The PDK used here is ASAP7 with modified .lib files: the timing, capacitance and power values were changed, while the .lef, .gds and wire RC files are unchanged. All results below are for the modified .lib, and differ from what the original PDK gives.

File: src/rtl/sdf_arbiter.sv
// sdf_arbiter: shares one fixed-latency SDF pipeline among NUM_REQ ray requesters.
// Grants one requester per cycle, registers its point into the SDF unit and tags
// the issue so the result returns to the right requester SDF_LATENCY+2 cycles
// after the transfer.
// Optional macro SDF_ARB_ROUND_ROBIN_EN: round-robin arbitration instead of the
// default fixed priority (lowest index wins).
module sdf_arbiter #(
  parameter int unsigned NUM_REQ     = 4,
  parameter int unsigned SDF_LATENCY = 5
) (
  input  logic                   clk,
  input  logic                   reset,
  input  logic [NUM_REQ-1:0]     req_valid,
  output logic [NUM_REQ-1:0]     req_ready,
  input  logic [27*NUM_REQ-1:0]  req_x,
  input  logic [27*NUM_REQ-1:0]  req_y,
  input  logic [27*NUM_REQ-1:0]  req_z,
  output logic [26:0]            sdf_x,
  output logic [26:0]            sdf_y,
  output logic [26:0]            sdf_z,
  output logic                   sdf_valid,
  input  logic [26:0]            sdf_distance,
  output logic [NUM_REQ-1:0]     resp_valid,
  output logic [26:0]            resp_distance
);

  localparam int unsigned FW    = 27;
  localparam int unsigned IDX_W = (NUM_REQ > 1) ? $clog2(NUM_REQ) : 1;

  logic               gnt_any;
  logic [IDX_W-1:0]   gnt_idx;
  logic [IDX_W-1:0]   iss_idx;
  logic [SDF_LATENCY-1:0] tag_v;
  logic [IDX_W-1:0]   tag_idx [SDF_LATENCY];

`ifdef SDF_ARB_ROUND_ROBIN_EN
  logic [IDX_W-1:0]   ptr;
  logic [IDX_W:0]     cand;

  // Round-robin pick: first valid requester at or after the pointer, wrapping.
  always_comb begin
    gnt_any = 1'b0;
    gnt_idx = '0;
    cand    = '0;
    for (int unsigned k = 0; k < NUM_REQ; k++) begin
      cand = (IDX_W+1)'(ptr) + (IDX_W+1)'(k);
      if (cand >= (IDX_W+1)'(NUM_REQ)) begin
        cand = cand - (IDX_W+1)'(NUM_REQ);
      end
      if (!gnt_any && req_valid[cand[IDX_W-1:0]]) begin
        gnt_any = 1'b1;
        gnt_idx = cand[IDX_W-1:0];
      end
    end
  end

  // Pointer moves just past the requester that was served.
  always_ff @(posedge clk or posedge reset) begin
    if (reset) begin
      ptr <= '0;
    end else if (gnt_any) begin
      ptr <= (gnt_idx == IDX_W'(NUM_REQ-1)) ? '0 : gnt_idx + IDX_W'(1);
    end
  end
`else
  // Fixed priority: lowest-index valid requester wins.
  always_comb begin
    gnt_any = 1'b0;
    gnt_idx = '0;
    for (int k = NUM_REQ-1; k >= 0; k--) begin
      if (req_valid[k]) begin
        gnt_any = 1'b1;
        gnt_idx = IDX_W'(k);
      end
    end
  end
`endif

  // One-hot grant, suppressed while reset is asserted.
  always_comb begin
    req_ready = '0;
    if (gnt_any && !reset) begin
      req_ready[gnt_idx] = 1'b1;
    end
  end

  // Operand register: capture the granted point; hold when idle.
  always_ff @(posedge clk or posedge reset) begin
    if (reset) begin
      sdf_valid <= 1'b0;
      sdf_x     <= '0;
      sdf_y     <= '0;
      sdf_z     <= '0;
      iss_idx   <= '0;
    end else begin
      sdf_valid <= gnt_any;
      if (gnt_any) begin
        sdf_x   <= req_x[FW*gnt_idx +: FW];
        sdf_y   <= req_y[FW*gnt_idx +: FW];
        sdf_z   <= req_z[FW*gnt_idx +: FW];
        iss_idx <= gnt_idx;
      end
    end
  end

  // Tag pipeline tracking each issue through the SDF unit.
  always_ff @(posedge clk or posedge reset) begin
    if (reset) begin
      tag_v <= '0;
      for (int unsigned k = 0; k < SDF_LATENCY; k++) begin
        tag_idx[k] <= '0;
      end
    end else begin
      tag_v[0]   <= sdf_valid;
      tag_idx[0] <= iss_idx;
      for (int unsigned k = 1; k < SDF_LATENCY; k++) begin
        tag_v[k]   <= tag_v[k-1];
        tag_idx[k] <= tag_idx[k-1];
      end
    end
  end

  // Response register: route the returning distance to its requester.
  always_ff @(posedge clk or posedge reset) begin
    if (reset) begin
      resp_valid    <= '0;
      resp_distance <= '0;
    end else begin
      resp_valid <= '0;
      if (tag_v[SDF_LATENCY-1]) begin
        resp_valid    <= NUM_REQ'(1) << tag_idx[SDF_LATENCY-1];
        resp_distance <= sdf_distance;
      end
    end
  end

endmodule

File: config.mk
export PLATFORM = asap7
export DESIGN_NAME = sdf_arbiter
export DESIGN_NICKNAME = d
export VERILOG_FILES = /design/src/rtl/sdf_arbiter.sv
export SDC_FILE = /design/constraint.sdc
export NUM_CORES = 1
export LEC_CHECK = 0
export BUFFER_PORTS_ARGS = -buffer_cell BUFx2_ASAP7_75t_R
export CAP_MARGIN = 30
export CORE_ASPECT_RATIO = 0.8
export CORE_MARGIN = 2
export CORE_UTILIZATION = 53
export CORNER = TC
export CTS_CLUSTER_DIAMETER = 20
export CTS_CLUSTER_SIZE = 10
export DETAILED_ROUTE_END_ITERATION = 10
export PLACE_DENSITY = 0.86
export REMOVE_ABC_BUFFERS = 1
export SETUP_SLACK_MARGIN = 5.0
export SLEW_MARGIN = 20
export SYNTH_ARGS = -nofsm -noshare
export SYNTH_HDL_FRONTEND = slang
export SYNTH_SLANG_ARGS = --single-unit
export TC_NLDM_LIB_FILES = /design/modified/asap7sc7p5t_AO_RVT_TT_nldm_211120.lib /design/modified/asap7sc7p5t_INVBUF_RVT_TT_nldm_220122.lib /design/modified/asap7sc7p5t_OA_RVT_TT_nldm_211120.lib /design/modified/asap7sc7p5t_SIMPLE_RVT_TT_nldm_211120.lib /design/modified/asap7sc7p5t_SEQ_RVT_TT_nldm_220123.lib
File: constraint.sdc
# times in ps, capacitances in fF
create_clock -name clk -period 2230 [get_ports clk]
set_clock_uncertainty 15 [all_clocks]
set_input_delay 557.5 -clock clk [delete_from_list [all_inputs] [get_ports clk]]
set_output_delay 557.5 -clock clk [all_outputs]
set_load 10 [all_outputs]
File: asap7_excerpts/config.mk
# Some lines of asap7/config.mk
# The design's config.mk overrides what is set with ?=.
export DONT_USE_CELLS          = *x1p*_ASAP7* *xp*_ASAP7*
export DONT_USE_CELLS          += SDF* ICG*
export IO_PLACER_H             ?= M4
export IO_PLACER_V             ?= M5
export PLACE_DENSITY ?= 0.60
export MIN_ROUTING_LAYER       ?= M2
export MIN_CLK_ROUTING_LAYER   ?= M4
export MAX_ROUTING_LAYER       ?= M7
File: asap7_excerpts/tech.lef
# Some lines of asap7/lef/asap7_tech_1x_201209.lef
LAYER M2
  TYPE ROUTING ;
  DIRECTION HORIZONTAL ;
  WIDTH 0.018 ;
  PITCH 0.045 0.036 ;
END M2
LAYER M3
  TYPE ROUTING ;
  DIRECTION VERTICAL ;
  PITCH 0.036 ;
  WIDTH 0.018 ;
END M3
LAYER M4
  TYPE ROUTING ;
  DIRECTION HORIZONTAL ;
  PITCH 0.048 ;
  WIDTH 0.024 ;
END M4
LAYER M5
  TYPE ROUTING ;
  DIRECTION VERTICAL ;
  PITCH 0.048 ;
  WIDTH 0.024 ;
END M5
LAYER M6
  TYPE ROUTING ;
  DIRECTION HORIZONTAL ;
  PITCH 0.064 ;
  WIDTH 0.032 ;
END M6
LAYER M7
  TYPE ROUTING ;
  DIRECTION VERTICAL ;
  PITCH 0.064 ;
  WIDTH 0.032 ;
  TYPE ROUTING ;
  DIRECTION VERTICAL ;
END M7
# Some lines of asap7/lef/asap7sc7p5t_28_R_1x_220121a.lef
SITE asap7sc7p5t
  CLASS CORE ;
  SIZE 0.054 BY 0.270 ;
END asap7sc7p5t
File: asap7_excerpts/setRC.tcl
# Some lines of asap7/setRC.tcl
# kohm/um and fF/um, for estimates until the routed wires are extracted.
set_layer_rc -layer M2 -resistance 4.62311E-02 -capacitance 1.84542E-01
set_layer_rc -layer M3 -resistance 3.63251E-02 -capacitance 1.53955E-01
set_layer_rc -layer M4 -resistance 2.03083E-02 -capacitance 1.89434E-01
set_layer_rc -layer M5 -resistance 1.93005E-02 -capacitance 1.71593E-01
set_layer_rc -layer M6 -resistance 1.18619E-02 -capacitance 1.76146E-01
set_layer_rc -layer M7 -resistance 1.25311E-02 -capacitance 1.47030E-01
set_wire_rc -signal -resistance 3.23151E-02 -capacitance 1.73323E-01
set_wire_rc -clock -resistance 5.13971E-02 -capacitance 1.44549E-01
File: asap7_excerpts/modified/cells.lib
/* modified .lib (not the original values) */
/* Excerpt of the modified library that the flow read. It holds, for a selection of cell families,
   the type with the most total area after synthesis of the first run. Some cells of the worst setup
   path after synthesis of the first run are included. Delay tables are given for some arcs of that
   path, cut to the rows and columns near its slews and loads. Further tables are examples, with
   their first few index points only. Units and nominal conditions, the same in each file, are given
   once. Other cells, attributes and tables are omitted. */
/* /design/modified/asap7sc7p5t_AO_RVT_TT_nldm_211120.lib (modified) */
library (asap7sc7p5t_AO_RVT_TT_nldm_211120) {
  delay_model : table_lookup;
  capacitive_load_unit (1,ff);
  leakage_power_unit : "1pW";
  time_unit : "1ps";
  voltage_unit : "1V";
  input_threshold_pct_fall : 50;
  input_threshold_pct_rise : 50;
  nom_voltage : 0.7;
  output_threshold_pct_fall : 50;
  output_threshold_pct_rise : 50;
  slew_lower_threshold_pct_fall : 10;
  slew_lower_threshold_pct_rise : 10;
  slew_upper_threshold_pct_fall : 90;
  slew_upper_threshold_pct_rise : 90;
  lu_table_template (delay_template_7x7_x1) {
    variable_1 : input_net_transition;
    variable_2 : total_output_net_capacitance;
  }
  power_lut_template (power_template_7x7_x1) {
    variable_1 : input_transition_time;
    variable_2 : total_output_net_capacitance;
  }
  cell (AOI221x1_ASAP7_75t_R) {
    area : 0.20412;
    leakage_power () {
      value : 84.4952;
    }
    pin (Y) {
      direction : output;
      function : "(!A1 * !B1 * !C) + (!A1 * !B2 * !C) + (!A2 * !B1 * !C) + (!A2 * !B2 * !C)";
      timing () {
        related_pin : "A1";
        timing_sense : negative_unate;
        timing_type : combinational;
        cell_rise (delay_template_7x7_x1) {
          index_1 ("5, 10");
          index_2 ("0.72, 1.44");
          values ( \
            "23.3391, 30.3385", \
            "25.4862, 32.5438" \
          );
        }
      }
      internal_power () {
        related_pin : "C";
        when : "(!A1 * !A2 * !B1 * !B2)";
        rise_power (power_template_7x7_x1) {
          index_1 ("5, 10, 20");
          index_2 ("0.72, 1.44");
          values ( \
            "0.344226, 0.349368", \
            "0.336773, 0.339327", \
            "0.330967, 0.334938" \
          );
        }
      }
    }
    pin (A1) {
      direction : input;
      capacitance : 0.926391;
      rise_capacitance : 0.908848;
      fall_capacitance : 0.926391;
    }
    pin (A2) {
      direction : input;
      capacitance : 0.877235;
      rise_capacitance : 0.868126;
      fall_capacitance : 0.877235;
    }
    pin (B1) {
      direction : input;
      capacitance : 0.926058;
      rise_capacitance : 0.912994;
      fall_capacitance : 0.926058;
    }
    pin (B2) {
      direction : input;
      capacitance : 0.88316;
      rise_capacitance : 0.876645;
      fall_capacitance : 0.88316;
    }
    pin (C) {
      direction : input;
      capacitance : 0.912717;
      rise_capacitance : 0.912717;
      fall_capacitance : 0.911944;
    }
  }
}
/* /design/modified/asap7sc7p5t_INVBUF_RVT_TT_nldm_220122.lib (modified) */
library (asap7sc7p5t_INVBUF_RVT_TT_nldm_211120) {
  lu_table_template (delay_template_7x7_x1) {
    variable_1 : input_net_transition;
    variable_2 : total_output_net_capacitance;
  }
  cell (BUFx2_ASAP7_75t_R) {
    area : 0.0729;
    leakage_power () {
      value : 111.869;
    }
    pin (Y) {
      direction : output;
      function : "A";
      timing () {
        related_pin : "A";
        timing_sense : positive_unate;
        timing_type : combinational;
        cell_rise (delay_template_7x7_x1) {
          index_1 ("5, 10, 20");
          index_2 ("1.44, 2.88, 5.76");
          values ( \
            "28.2795, 33.8163, 43.7935", \
            "31.248, 36.6684, 46.8285", \
            "36.6427, 42.0998, 52.0329" \
          );
        }
      }
    }
    pin (A) {
      direction : input;
      capacitance : 0.582364;
      rise_capacitance : 0.582364;
      fall_capacitance : 0.582311;
    }
  }
  cell (INVx1_ASAP7_75t_R) {
    area : 0.04374;
    leakage_power () {
      value : 30.6953;
    }
    pin (Y) {
      direction : output;
      function : "!A";
      timing () {
        related_pin : "A";
        timing_sense : negative_unate;
        timing_type : combinational;
        cell_rise (delay_template_7x7_x1) {
          index_1 ("5, 10");
          index_2 ("11.52, 23.04, 46.08");
          values ( \
            "82.4872, 157.841, 308.496", \
            "85.3929, 160.645, 311.293" \
          );
        }
      }
    }
    pin (A) {
      direction : input;
      capacitance : 0.650924;
      rise_capacitance : 0.650924;
      fall_capacitance : 0.650629;
    }
  }
}
/* /design/modified/asap7sc7p5t_OA_RVT_TT_nldm_211120.lib (modified) */
library (asap7sc7p5t_OA_RVT_TT_nldm_211120) {
  lu_table_template (delay_template_7x7_x1) {
    variable_1 : input_net_transition;
    variable_2 : total_output_net_capacitance;
  }
  power_lut_template (power_template_7x7_x1) {
    variable_1 : input_transition_time;
    variable_2 : total_output_net_capacitance;
  }
  cell (OA33x2_ASAP7_75t_R) {
    area : 0.1458;
    leakage_power () {
      value : 113.23;
    }
    pin (Y) {
      direction : output;
      function : "(A1 * B1) + (A1 * B2) + (A1 * B3) + (A2 * B1) + (A2 * B2) + (A2 * B3) + (A3 * B1) + (A3 * B2) + (A3 * B3)";
      timing () {
        related_pin : "A1";
        timing_sense : positive_unate;
        timing_type : combinational;
        cell_rise (delay_template_7x7_x1) {
          index_1 ("5, 10, 20");
          index_2 ("1.44, 2.88");
          values ( \
            "49.5897, 56.8946", \
            "52.0512, 59.3334", \
            "56.6361, 63.9166" \
          );
        }
      }
      internal_power () {
        related_pin : "B3";
        when : "(!A1 * !A2 * A3 * !B1 * !B2)";
        rise_power (power_template_7x7_x1) {
          index_1 ("5, 10, 20");
          index_2 ("1.44, 2.88, 5.76");
          values ( \
            "0.267378, 0.279544, 0.292941", \
            "0.263763, 0.274911, 0.288327", \
            "0.254835, 0.263812, 0.275713" \
          );
        }
      }
    }
    pin (A1) {
      direction : input;
      capacitance : 0.732369;
      rise_capacitance : 0.73082;
      fall_capacitance : 0.732369;
    }
    pin (A2) {
      direction : input;
      capacitance : 0.689879;
      rise_capacitance : 0.68964;
      fall_capacitance : 0.689879;
    }
    pin (A3) {
      direction : input;
      capacitance : 0.781626;
      rise_capacitance : 0.781626;
      fall_capacitance : 0.770101;
    }
    pin (B1) {
      direction : input;
      capacitance : 0.779384;
      rise_capacitance : 0.76993;
      fall_capacitance : 0.779384;
    }
    pin (B2) {
      direction : input;
      capacitance : 0.751857;
      rise_capacitance : 0.74284;
      fall_capacitance : 0.751857;
    }
    pin (B3) {
      direction : input;
      capacitance : 0.830797;
      rise_capacitance : 0.830797;
      fall_capacitance : 0.830781;
    }
  }
}
/* /design/modified/asap7sc7p5t_SIMPLE_RVT_TT_nldm_211120.lib (modified) */
library (asap7sc7p5t_SIMPLE_RVT_TT_nldm_211120) {
  lu_table_template (delay_template_7x7_x1) {
    variable_1 : input_net_transition;
    variable_2 : total_output_net_capacitance;
  }
  cell (AND3x1_ASAP7_75t_R) {
    area : 0.08748;
    leakage_power () {
      value : 48.3648;
    }
    pin (Y) {
      direction : output;
      function : "(A * B * C)";
      timing () {
        related_pin : "B";
        timing_sense : positive_unate;
        timing_type : combinational;
        cell_rise (delay_template_7x7_x1) {
          index_1 ("160, 320");
          index_2 ("5.76, 11.52");
          values ( \
            "95.2336, 128.147", \
            "112.526, 145.284" \
          );
        }
      }
    }
    pin (A) {
      direction : input;
      capacitance : 0.631038;
      rise_capacitance : 0.630339;
      fall_capacitance : 0.631038;
    }
    pin (B) {
      direction : input;
      capacitance : 0.591726;
      rise_capacitance : 0.591726;
      fall_capacitance : 0.578978;
    }
    pin (C) {
      direction : input;
      capacitance : 0.59095;
      rise_capacitance : 0.59095;
      fall_capacitance : 0.577026;
    }
  }
  cell (NOR2x1_ASAP7_75t_R) {
    area : 0.08748;
    leakage_power () {
      value : 45.1345;
    }
    pin (Y) {
      direction : output;
      function : "(!A * !B)";
      timing () {
        related_pin : "A";
        timing_sense : negative_unate;
        timing_type : combinational;
        cell_rise (delay_template_7x7_x1) {
          index_1 ("5, 10, 20");
          index_2 ("0.72, 1.44");
          values ( \
            "10.0658, 13.1087", \
            "11.6966, 14.7635", \
            "14.2857, 17.6984" \
          );
        }
      }
    }
    pin (A) {
      direction : input;
      capacitance : 1.39189;
      rise_capacitance : 1.3396;
      fall_capacitance : 1.39189;
    }
    pin (B) {
      direction : input;
      capacitance : 1.41388;
      rise_capacitance : 1.41388;
      fall_capacitance : 1.41045;
    }
  }
  cell (OR2x2_ASAP7_75t_R) {
    area : 0.08748;
    leakage_power () {
      value : 58.5725;
    }
    pin (Y) {
      direction : output;
      function : "(A) + (B)";
      timing () {
        related_pin : "A";
        timing_sense : positive_unate;
        timing_type : combinational;
        cell_rise (delay_template_7x7_x1) {
          index_1 ("5, 10");
          index_2 ("1.44, 2.88");
          values ( \
            "31.5863, 37.3458", \
            "34.598, 40.3847" \
          );
        }
      }
    }
    pin (A) {
      direction : input;
      capacitance : 0.567523;
      rise_capacitance : 0.554913;
      fall_capacitance : 0.567523;
    }
    pin (B) {
      direction : input;
      capacitance : 0.583256;
      rise_capacitance : 0.583256;
      fall_capacitance : 0.581906;
    }
  }
  cell (TIEHIx1_ASAP7_75t_R) {
    area : 0.04374;
    leakage_power () {
      value : 0.447185;
    }
    pin (H) {
      direction : output;
      function : "1";
    }
  }
}
/* /design/modified/asap7sc7p5t_SEQ_RVT_TT_nldm_220123.lib (modified) */
library (asap7sc7p5t_SEQ_RVT_TT_nldm_220123) {
  lu_table_template (delay_template_7x7) {
    variable_1 : input_net_transition;
    variable_2 : total_output_net_capacitance;
  }
  power_lut_template (passive_power_template_7x1) {
    variable_1 : input_transition_time;
  }
  cell (DFFASRHQNx1_ASAP7_75t_R) {
    area : 0.37908;
    leakage_power () {
      value : 135.621;
    }
    pin (QN) {
      direction : output;
      function : "IQN";
      timing () {
        related_pin : "CLK";
        timing_sense : non_unate;
        timing_type : rising_edge;
        cell_rise (delay_template_7x7) {
          index_1 ("5, 10, 20");
          index_2 ("0.72, 1.44, 2.88");
          values ( \
            "64.6204, 71.1555, 81.902", \
            "66.7935, 73.3265, 84.0803", \
            "71.0213, 77.5761, 88.3183" \
          );
        }
      }
    }
    pin (CLK) {
      direction : input;
      capacitance : 0.421238;
      rise_capacitance : 0.421238;
      fall_capacitance : 0.419597;
      internal_power () {
        when : "(!D * !RESETN * !SETN * !QN)";
        rise_power (passive_power_template_7x1) {
          index_1 ("5, 10, 20");
          values ( \
            "0.264344, 0.261467, 0.256636" \
          );
        }
      }
    }
    pin (D) {
      direction : input;
      capacitance : 0.511128;
      rise_capacitance : 0.511128;
      fall_capacitance : 0.508467;
    }
    pin (RESETN) {
      direction : input;
      capacitance : 0.673209;
      rise_capacitance : 0.673209;
      fall_capacitance : 0.670965;
    }
    pin (SETN) {
      direction : input;
      capacitance : 0.9823;
      rise_capacitance : 0.980288;
      fall_capacitance : 0.9823;
    }
    ff (IQN,IQNN) {
      clear : "!SETN";
      clocked_on : "CLK";
      next_state : "!D";
      preset : "!RESETN";
    }
  }
}
Results with the modified .lib:
==> Word level (Yosys, flattened, before mapping) <==
Index checks and enable logic that the tools add are counted.
{ "word_totals": {"regBits": 130, "input_bits": 357, "output_inout_bits": 117} }
{ "classes": {"mux": 12, "multipliers": 1, "reduce_logical": 3, "order_cmp": 2, "shifts": 4} }
{ "ops": {"columns": ["operator", "n"], "rows": [
  ["108-bit by 8-bit indexed part select with 27-bit output", 3],
  ["2-bit two-way mux", 4],
  ["4-bit two-way mux", 2],
  ["5-bit by 2-bit multiplier with 7-bit output (first input constant)", 1],
  ["1-bit two-way mux", 5],
  ["1-bit by 2-bit left shift with 4-bit output (first input constant)", 1],
  ["2-bit by 3-bit < comparator with 1-bit output (second input constant)", 1],
  ["1-bit demux with 2-bit select", 1],
  ["2-bit by 1-bit >= comparator with 1-bit output (second input constant)", 1],
  ["1-bit logical AND", 2],
  ["1-bit logical NOT", 1]
]} }

==> Longest topological paths before layout <==
Gate-level depths: netlist of the first run.
{ "depth": {"word_depth": 9, "ltp_mapped": 6, "mapped_depth_nobuf": 3} }

==> Worst setup path after synthesis of the first run <==
OpenSTA, ideal clock, no wires.
{ "synth_timing": {"path_kind": "input port to output port", "start": "input reset", "end": "output req_ready[2]", "arrival_ps": 1386.5, "stages": 2, "required_time_ps": 1657.5, "path_slack_ps": 271.0, "path_cell_list": "INVx1 AND3x1"} }
{ "synth_between": {"elab_chain_len": 3} }
{ "synth_rtl": {"columns": ["element", "line", "rtl"], "rows": [
  ["start: declaration", "12", "input logic reset,"],
  ["1-bit logical NOT (no line)", null, null],
  ["1-bit logical AND", "82", "if (gnt_any && !reset) begin"],
  ["4-bit two-way mux", "82", null],
  ["end: declaration", "14", "output logic [NUM_REQ-1:0] req_ready,"]
]} }
No other way between the ends.

==> Worst setup path after layout of the first run <==
Ends and elaborated chain as after synthesis.

==> Use of the excerpt's cells after synthesis of the first run <==
{ "synth_cells_by_type": {"columns": ["lib_cell", "n", "total_area_um2"], "rows": [
  ["DFFASRHQNx1", 130, 49.280],
  ["AOI221x1", 81, 16.534],
  ["OA33x2", 81, 11.810],
  ["INVx1", 216, 9.448],
  ["AND3x1", 86, 7.523],
  ["NOR2x1", 82, 7.173],
  ["BUFx2", 44, 3.208],
  ["OR2x2", 2, 0.175],
  ["TIEHIx1", 1, 0.044],
  ["types not in the excerpt (14)", 195, 20.572],
  ["total", 918, 125.767]
]} }

==> Worst setup path after synthesis of the first run, arc by arc <==
OpenSTA, ideal clock, no wires.
{ "synth_path_start": {"path_kind": "input port to output port", "port_arrival_ps": 557.5} }
{ "synth_arcs": {"columns": ["lib_cell", "pins", "edges", "input_slew_ps", "fanout", "load_fF", "arc_delay_ps", "out_arrival_ps"], "rows": [
  ["INVx1", "A -> Y", "fall -> rise", 0.0, 133, 89.26, 588.1, 1145.6],
  ["AND3x1", "B -> Y", "rise -> rise", 1291.3, 1, 10.00, 240.9, 1386.5]
]} }
{ "synth_path_end": {"arrival_ps": 1386.5, "required_time_ps": 1657.5, "path_slack_ps": 271.0} }

Results with the modified .lib:
==> results of run 1 <==
==> per-stage QoR <==
step	std cells	hold WS [ps]	utilization [%]	setup slack, ps
finish	1585	43.6	73.7	671
global route	1585	45.8	73.7	646
CTS	1569	42.1	72.1	677
detailed placement	1537	50.1	69.6	678
global placement	1537	49.6	69.6	679
floorplan	951	49.6	-	271
==> layout make-up <==
cell class | instances | area [sq um]
Multi-Input combinational cell | 475 | 57.3
Inverter | 216 | 9.55
Timing Repair Buffer | 502 | 39.9
Clock buffer | 23 | 5.04
Sequential cell | 130 | 49.3
Clock inverter | 9 | 0.758
Fill cell | 1180 | 60.7
Tap cell | 100 | 2.92
Tie cell | 130 | 5.69
==> cells in the mapped netlist, drive strengths merged <==
| master | number |
|---|---|
| INV | 216 |
| DFFASRHQN | 130 |
| BUF | 96 |
| AND3 | 86 |
| OA21 | 83 |
| NOR2 | 82 |
| AOI221 | 81 |
| OA33 | 81 |
| AND2 | 28 |
| AO21 | 27 |
| OR2 | 3 |
| AOI21 | 1 |
| NOR3 | 1 |
| OR3 | 1 |
| OR4 | 1 |
| TIEHI | 1 |
==> layout by cell type (no fill, tap or decap), types with 4 or more instances in the layout <==
cell type      n
OA21x2        83
BUFx10        19
AOI221x1      81
NOR2x1        82
BUFx12f        4
BUFx2        470
AND3x1        86
INVx3          5
BUFx16f        6
BUFx3         10
BUFx6f         6
INVx1        213
TIEHIx1      130
AO21x1        27
AND2x2        28
DFFASRHQNx1  130
BUFx12         5
OA33x2        81
==> worst max-delay path, delay by kind of cell <==
| family | cells | cell delay, ps |
|---|---|---|
| and+or+nand+nor | 1 | 70 |
| buffers and inverters | 4 | 313 |
==> power groups by stage <==
stage                     Combinational [mW]  Clock [mW]  Sequential [mW]
after CTS                             0.0847      0.0833           0.0631
after floorplan                       0.0560           0           0.0650
final                                 0.0869      0.0832           0.0631
after global routing                  0.0891      0.0860           0.0633
after global placement                0.0841           0           0.0646
after detailed placement              0.0845           0           0.0648
==> sequential cells by signal (all words and copies together), names as in the netlist <==
name	cells
iss_idx	2
resp_distance	27
resp_valid	4
sdf_valid	1
sdf_x	27
sdf_y	27
sdf_z	27
tag_idx	10
tag_v	5
==> how the worst max path moves through the flow <==
| stage | startpoint | to | slack [ps] | cells after the start |
|---|---|---|---|---|
| 2_1_floorplan | reset | req_ready[2] | 271 | 2 |
| 6_report | reset | req_ready[2] | 671 | 5 |
| 3_3_place_gp | reset | req_ready[2] | 679 | 5 |
| 3_5_place_dp | reset | req_ready[2] | 678 | 5 |
| 4_1_cts | reset | req_ready[2] | 677 | 5 |
| 5_1_grt | reset | req_ready[2] | 646 | 5 |
==> routing by layer <==
layer | wire [um] | up-vias
M1 | - | 4197
M2 | 1220 | 6083
M3 | 1870 | 1416
M4 | 1010 | 358
M5 | 490 | 8
M6 | 0 | 0
M7 | 0 | -
==> kinds of logic after synthesis <==
group,Yosys count,share of synthesized area [%]
AOI/OAI and AO/OA,273,31.2
and+or+nand+nor,202,14.3
buffers and inverters,312,15.2
DFF,130,39.2
other,1,0.0348
==> impl_metrics.yaml, run 1 <==
run_status:
  status: "finished clean"
final_layout:
  syn2layout_area_growth_pct: 35.5
  fin_area_sq_um: 170
  drive_gt1_share_pct: 49.4
  num_antenna_cells: 0
  final_nets: 1829
drt:
  drc: 0
  ant_nets: 0
  drtIter0Drc: 437
  wire_per_inst_um: 2.90
  via_per_inst: 7.61
  firstDrtPassIters: 4
  vias: 12100
  wirelength_um: 4590
grt:
  gr-usage-m3_pct: 23.1
  grt_max_degree: 85
  grt-busiest-layer: "M2"
  gr-usage-m2_pct: 25.7
  grt.total_usage_pct: 13.7
  use_m4_pct: 11.4
  grt_overflow: 0
  grt_pass1_vias: 10800
  grt_pass1_wl_um: 6460
pwr:
  netSwitchingPower_uw: 84.9
  clock_power_share_pct: 35.7
  power_leakage_nw: 79.1
  seq_power_share_pct: 27.1
  intPower_uw: 148
  p_sw_share_pct: 36.4
  report.power.total_uw: 233
  p_comb_share_pct: 37.3
  vdd_drop_max_mv: 0.565
  powerDensity_nw_per_um2: 1370
timing:
  fin_tns_setup_ps: 0
  worst_pin_slew_ps: 252
  slew_violations: 0
  period_share_pct: 69.9
  hold_viol: 0
  fmax_ghz: 0.641
  finalSetupViolCount: 0
  fin_crit_ps: 1559
  rsz0062_at_grt: "false"
  slew_headroom_pct: 21.3
worst_setup_path:
  reg2regPathDepth: 2
  worstPathMaxFanout: 84
  cp-end-kind: "output pin"
  worstPathArrival_ps: 987
  startpoint_type: "input pin"
  crit_top_cell: "BUFx2"
  worstSetupPathType: "in2out"
  timing.rr.end: "resp_valid[1]"
  cpPeakStageDelay_ps: 129
  worstPathRequired_ps: 1658
  regToRegStartpoint: "tag_v[4]"
  rrSetupSlack_ps: 1927
  cp_cell_sequence: "BUFx2 > INVx4 > BUFx6f > AND3x1 > BUFx2"
  cp_slowest_cell: "BUFx6f"
die:
  placement_rows: 50
  io_pins: 474
  die_y_um: 17.8
  start_util_pct: 54.4
  die_area_sq_um: 377
  coreArea_sq_um: 231
  fp.dieW_um: 21.2
place:
  gp_congestion: 0.637
  port_buffers: 473
  place_area_sq_um: 161
  dp_hpwl_um: 3490
clock_tree:
  clock-sinks: 130
  cts_setup_buffers: 0
  cts_resized: 0
  ctsHoldBuffers: 0
  cts_buffers: 17
  clockRootBuffer: "BUFx4"
  clkTransAtPathRegs_ps: 29
  cts_max_path_buffers: 2
  htreeDepth: 4
  clock_latency_ps: 152
  cts_tree: "built"
synth:
  syn_inst: 918
  avgSynthCellArea_sq_um: 0.137
  synth-seq-area-share_pct: 39.2
  yosysWarnings: 1
  synth_top_area_cell: "DFFASRHQNx1"
  synth_cell_type_count: 23
  synth_seq_cells: 130
  synth.cell_area_sq_um: 126
  yosysTopAreaCellShare_pct: 39.2
  synth_area_leaders: "DFFASRHQNx1 39%, AOI221x1 13%, OA33x2 9.4%"
worst_hold_path:
  holdPathEnd: "tag_v[1]"
  hold_depth: 1
  hold_class: "reg2reg"
  hp-start: "tag_v[0]"
job:
  drv_cap: 0
Power figures use the tool's default switching activity.
==> inputs of run 2 (changes only) <==
CORE_UTILIZATION = 44   (was 53)
PLACE_DENSITY = 0.76   (was 0.86)
clock period = 1314 ps   (was 2230 ps; I/O delays follow)
Results with the modified .lib:
==> run 2 against run 1 <==
Effect of this change: setup slack lost 440 ps; via count down 0.50%; routed wire length decreased by 0.28%; utilization fell by 14 points; largest power group unchanged; critical path type unchanged; worst hold slack got worse by 2.4 ps; design area shrank 1.2%; final cell count up 0.44%; count of clock-buffer cells in the layout down 2; die area up 16%; total power increased by 61%.
==> impl_metrics.yaml, run 2 (same netlist as run 1, synthesis figures left out) <==
worst_setup_path:
  path_delay_family: "simple AND/OR/NAND/NOR gates"
  cpPeakStageDelay_ps: 106
  crit_buf_inv: 3
  crit_cells: 5
  cp-end-kind: "output pin"
  reg2regPathDepth: 3
  startpoint_type: "input pin"
  regToRegStartpoint: "tag_v[4]"
  cp_slowest_cell: "OR2x6"
  worstPathRequired_ps: 971
  rrSetupSlack_ps: 1012
  worstPathMaxFanout: 52
  cp_cell_sequence: "BUFx4 > OR2x6 > OR4x1 > INVx1 > BUFx2"
  timing.rr.end: "resp_distance[6]"
  worstPathArrival_ps: 737
  worstSetupPathType: "in2out"
drt:
  wirelength_m2_um: 1270
  wl_m3_um: 1780
  wl_m4_um: 1010
  ant_nets: 0
  vias: 12000
  wirelength_um: 4580
  maxUsedRoutingLayer: "M6"
  via_per_inst: 7.54
  firstDrtPassIters: 4
  wire_per_inst_um: 2.88
  drc: 0
  drtIter0Drc: 392
die:
  die_y_um: 19.1
  coreArea_sq_um: 280
  fp.dieW_um: 22.9
  start_util_pct: 44.9
  placement_rows: 55
  die_area_sq_um: 438
  io_pins: 474
worst_hold_path:
  hold_class: "reg2reg"
  holdPathEnd: "tag_v[3]"
  hold_depth: 1
  hp-start: "tag_v[2]"
grt:
  grt_max_degree: 84
  grt_overflow: 0
  grt_pass1_wl_um: 6550
  grt.total_usage_pct: 12.1
  grt_pass1_vias: 10600
pwr:
  vdd_drop_max_mv: 0.908
  report.power.total_uw: 375
  powerDensity_nw_per_um2: 2230
  power_leakage_nw: 75.9
final_layout:
  final_util_pct: 60.1
  fin_cells: 1592
  layout_common_cells: "470 x BUFx2, 213 x INVx1, 130 x DFFASRHQNx1, 130 x TIEHIx1, 86 x AND3x1"
  drive_gt1_share_pct: 49.3
  num_antenna_cells: 0
  layout_commonest_cell: "BUFx2"
  final_nets: 1826
  syn2layout_area_growth_pct: 33.8
timing:
  fin_crit_ps: 1081
  slew_headroom_pct: 17.4
  worst_pin_slew_ps: 264
  hold_viol: 0
  finalSetupViolCount: 0
  fmax_ghz: 0.925
  slew_violations: 0
  period_share_pct: 82.2
  rsz0062_at_grt: "false"
clock_tree:
  htreeDepth: 4
  cts_resized: 0
  cts_max_path_buffers: 2
  cts_buffers: 17
  clock-sinks: 130
  cts_tree: "built"
  clockRootBuffer: "BUFx4"
  ctsHoldBuffers: 0
  clock_latency_ps: 153
  clkTransAtPathRegs_ps: 28
  cts_setup_buffers: 0
run_status:
  status: "finished clean"
place:
  dp_hpwl_um: 3550
  port_buffers: 473
  gp_congestion: 0.599
  dp_cells: 1556
job:
  drv_cap: 0
## run 2: metrics by stage
step                cell area, sq um  setup WS [ps]  hold slack (ps)  setup TNS, ps
finish                           168            233             41.1              0
global route                     168            232             42.5              0
CTS                              167            253             42.6              0
detailed placement               162            254             50.7              0
global placement                 162            252             50.0              0
floorplan                        122           -187             49.6           -497
## run 2: layout make-up
class	count	area (sq um)
Tie cell	130	5.69
Clock buffer	21	4.11
Inverter	216	9.55
Clock inverter	11	0.802
Sequential cell	130	49.3
Timing Repair Buffer	499	38.4
Fill cell	1508	112
Tap cell	110	3.21
Multi-Input combinational cell	475	57.3
## run 2: worst max path at each step
stage / start / slack, ps / to
2_1_floorplan: reset / -187 / req_ready[2]
3_5_place_dp: req_valid[1] / 254 / req_ready[3]
6_report: req_valid[1] / 233 / req_ready[3]
5_1_grt: req_valid[1] / 232 / req_ready[3]
3_3_place_gp: req_valid[1] / 252 / req_ready[3]
4_1_cts: req_valid[1] / 253 / req_ready[3]
## run 2: where the power goes
group	switching, mW	total [mW]	leakage, nW	internal [mW]
Sequential	0.00333	0.107	10.8	0.104
Clock	0.0500	0.122	5.50	0.0724
Combinational	0.0874	0.146	59.6	0.0583
## run 2: routing by layer
| metal | vias to the layer above | GRT usage [%] |
|---|---|---|
| M3 | 1403 | 19.6 |
| M1 | 4191 | - |
| M6 | 0 | 0 |
| M5 | 12 | 7.72 |
| M2 | 6047 | 23.2 |
| M4 | 349 | 10.1 |
| M7 | - | 0 |
==> inputs of run 3 (changes only) <==
ABC_AREA = 1   (was unset)
CORE_UTILIZATION = 52   (was 44)
PLACE_DENSITY = 0.81   (was 0.76)
clock period = 1000 ps   (was 1314 ps; I/O delays follow)
Results with the modified .lib:
==> run 3 against run 2 <==
Effect of this change: synthesized area increased by 28%; die area increased by 7.0%; design area increased by 22%; combinational power increased by 67%; via count increased by 11%; utilization increased by 8.1 points; total power increased by 49%; non-clock buffer count increased by 2; critical endpoint is now req_ready[1]; largest power group unchanged.
==> impl_metrics.yaml, run 3 <==
run_status:
  status: "finished clean"
worst_setup_path:
  startpoint_type: "input pin"
  worstPathRequired_ps: 735
  cp-end-kind: "output pin"
  crit_end: "req_ready[1]"
  worstPathMaxFanout: 41
  rrSetupSlack_ps: 569
  timing.rr.end: "resp_distance[9]"
  worstPathArrival_ps: 516
  regToRegStartpoint: "tag_v[4]"
  reg2regPathDepth: 4
  worstSetupPathType: "in2out"
  cp-startpoint: "reset"
timing:
  whs_ps: 40.3
  worst_pin_slew_ps: 272
  hold_viol: 0
  finalSetupViolCount: 0
  rsz0062_at_grt: "false"
  slew_headroom_pct: 15.1
  fin_tns_setup_ps: 0
  fmax_ghz: 1.28
  period_share_pct: 78.1
  slew_violations: 0
  setup_ws_ps: 219
  fin_crit_ps: 781
grt:
  grt_max_degree: 94
  grt_pass1_wl_um: 7180
  grt_pass1_vias: 12600
  grt_overflow: 0
  grt.total_usage_pct: 12.2
final_layout:
  layout_common_cells: "474 x BUFx2, 375 x INVx1, 243 x NAND2x1"
  fillers: 1614
  syn2layout_area_growth_pct: 27.5
  fin_area_sq_um: 206
  final_util_pct: 68.3
  num_antenna_cells: 0
  drive_gt1_share_pct: 27.4
  layout_commonest_cell: "BUFx2"
  fin_cells: 2087
  final_nets: 2317
job:
  drv_cap: 0
drt:
  wire_per_inst_um: 2.33
  drc: 0
  via_per_inst: 6.37
  firstDrtPassIters: 5
  vias: 13300
  drtIter0Drc: 202
  wirelength_um: 4860
  ant_nets: 0
synth:
  synth_area_leaders: "DFFASRHQNx1 31%, NAND2x1 13%, AOI21x1 12%"
  ys_async_sr_fraction_pct: 100
  synth_top_area_cell: "DFFASRHQNx1"
  yosysWarnings: 1
  yosysMostFrequentCell: "INVx1"
  yosysTopAreaCellShare_pct: 30.5
  synth.cell_area_sq_um: 162
  avgSynthCellArea_sq_um: 0.115
  synth-seq-area-share_pct: 30.5
  synth_common_cells: "377 x INVx1, 243 x NAND2x1, 162 x AOI21x1"
  synth_cell_type_count: 21
  syn_inst: 1405
  synth_seq_cells: 130
  synthFlopType: "DFFASRHQNx1"
die:
  fp.dieW_um: 23.7
  coreArea_sq_um: 302
  start_util_pct: 53.5
  die_area_sq_um: 468
  io_pins: 474
  die_y_um: 19.8
  placement_rows: 57
worst_hold_path:
  hold_class: "reg2reg"
clock_tree:
  ctsHoldBuffers: 0
  clkTransAtPathRegs_ps: 29
  cts_max_path_buffers: 2
  clock-sinks: 130
  cts_setup_buffers: 0
  clock_latency_ps: 155
  cts_tree: "built"
  cts_resized: 0
  cts_buffers: 17
  clockRootBuffer: "BUFx4"
  htreeDepth: 4
pwr:
  report.power.total_uw: 558
  seq_power_share_pct: 27.6
  clock_power_share_pct: 28.7
  vdd_drop_max_mv: 1.09
  p_comb_share_pct: 43.7
  p_sw_share_pct: 42.1
  netSwitchingPower_uw: 235
  powerDensity_nw_per_um2: 2710
  power_leakage_nw: 93.0
  intPower_uw: 323
place:
  gp_congestion: 0.598
  dp_cells: 2052
  dp_hpwl_um: 3850
  pre_cts_slack_ps: 169
  place_area_sq_um: 200
  port_buffers: 473
[run 3: worst max-delay path: stages]
cell and delay, ps:
BUFx2 41, INVx4 88, AND3x1 63, BUFx2 68
[run 3: kinds of logic after synthesis]
kind of cell	after synthesis	share of synthesized area (%)
other cells	1	0.0271
flops	130	30.5
compound gates	192	13.4
buf+inv	474	15.8
simple gates	608	40.3
[run 3: routing by layer]
layer	up-vias	wire, um	GRT usage, %	part of all wire [%]
M1	5175	-	-	-
M2	6703	1420	23.4	29
M3	1115	2030	21.6	42
M4	305	898	8.69	18
M5	2	514	7.39	11
M6	0	0	0	0
M7	-	0	0	0
[run 3: worst min path at each step]
stage                from          to  slack, ps  cells after the start
2_1_floorplan  tag_idx[2]  tag_idx[0]         50                      1
3_3_place_gp     tag_v[2]    tag_v[3]         50                      1
3_5_place_dp   tag_idx[9]  tag_idx[7]         50                      1
4_1_cts        tag_idx[7]  tag_idx[5]         42                      1
5_1_grt          tag_v[1]    tag_v[2]         44                      1
6_report         tag_v[1]    tag_v[2]         40                      1
[run 3: power by group through the flow]
stage / Combinational (mW) / Sequential, mW / Clock [mW]
3_5_place_dp: 0.242 / 0.158 / 0
4_1_cts: 0.243 / 0.154 / 0.161
5_1_grt: 0.253 / 0.155 / 0.167
6_report: 0.244 / 0.154 / 0.160
2_1_floorplan: 0.235 / 0.157 / 0
3_3_place_gp: 0.240 / 0.157 / 0
[run 3: cell type report]
class | count | area (sq um) | share of cell area [%]
tap | 114 | 3.32 | 1.61
sequential | 130 | 49.3 | 23.9
timing repair buffer | 501 | 39.0 | 18.9
clock inverter | 13 | 1.09 | 0.531
clock buffer | 19 | 3.76 | 1.83
tie | 130 | 5.69 | 2.76
inverter | 380 | 17.1 | 8.30
multi-input combinational | 800 | 86.7 | 42.1
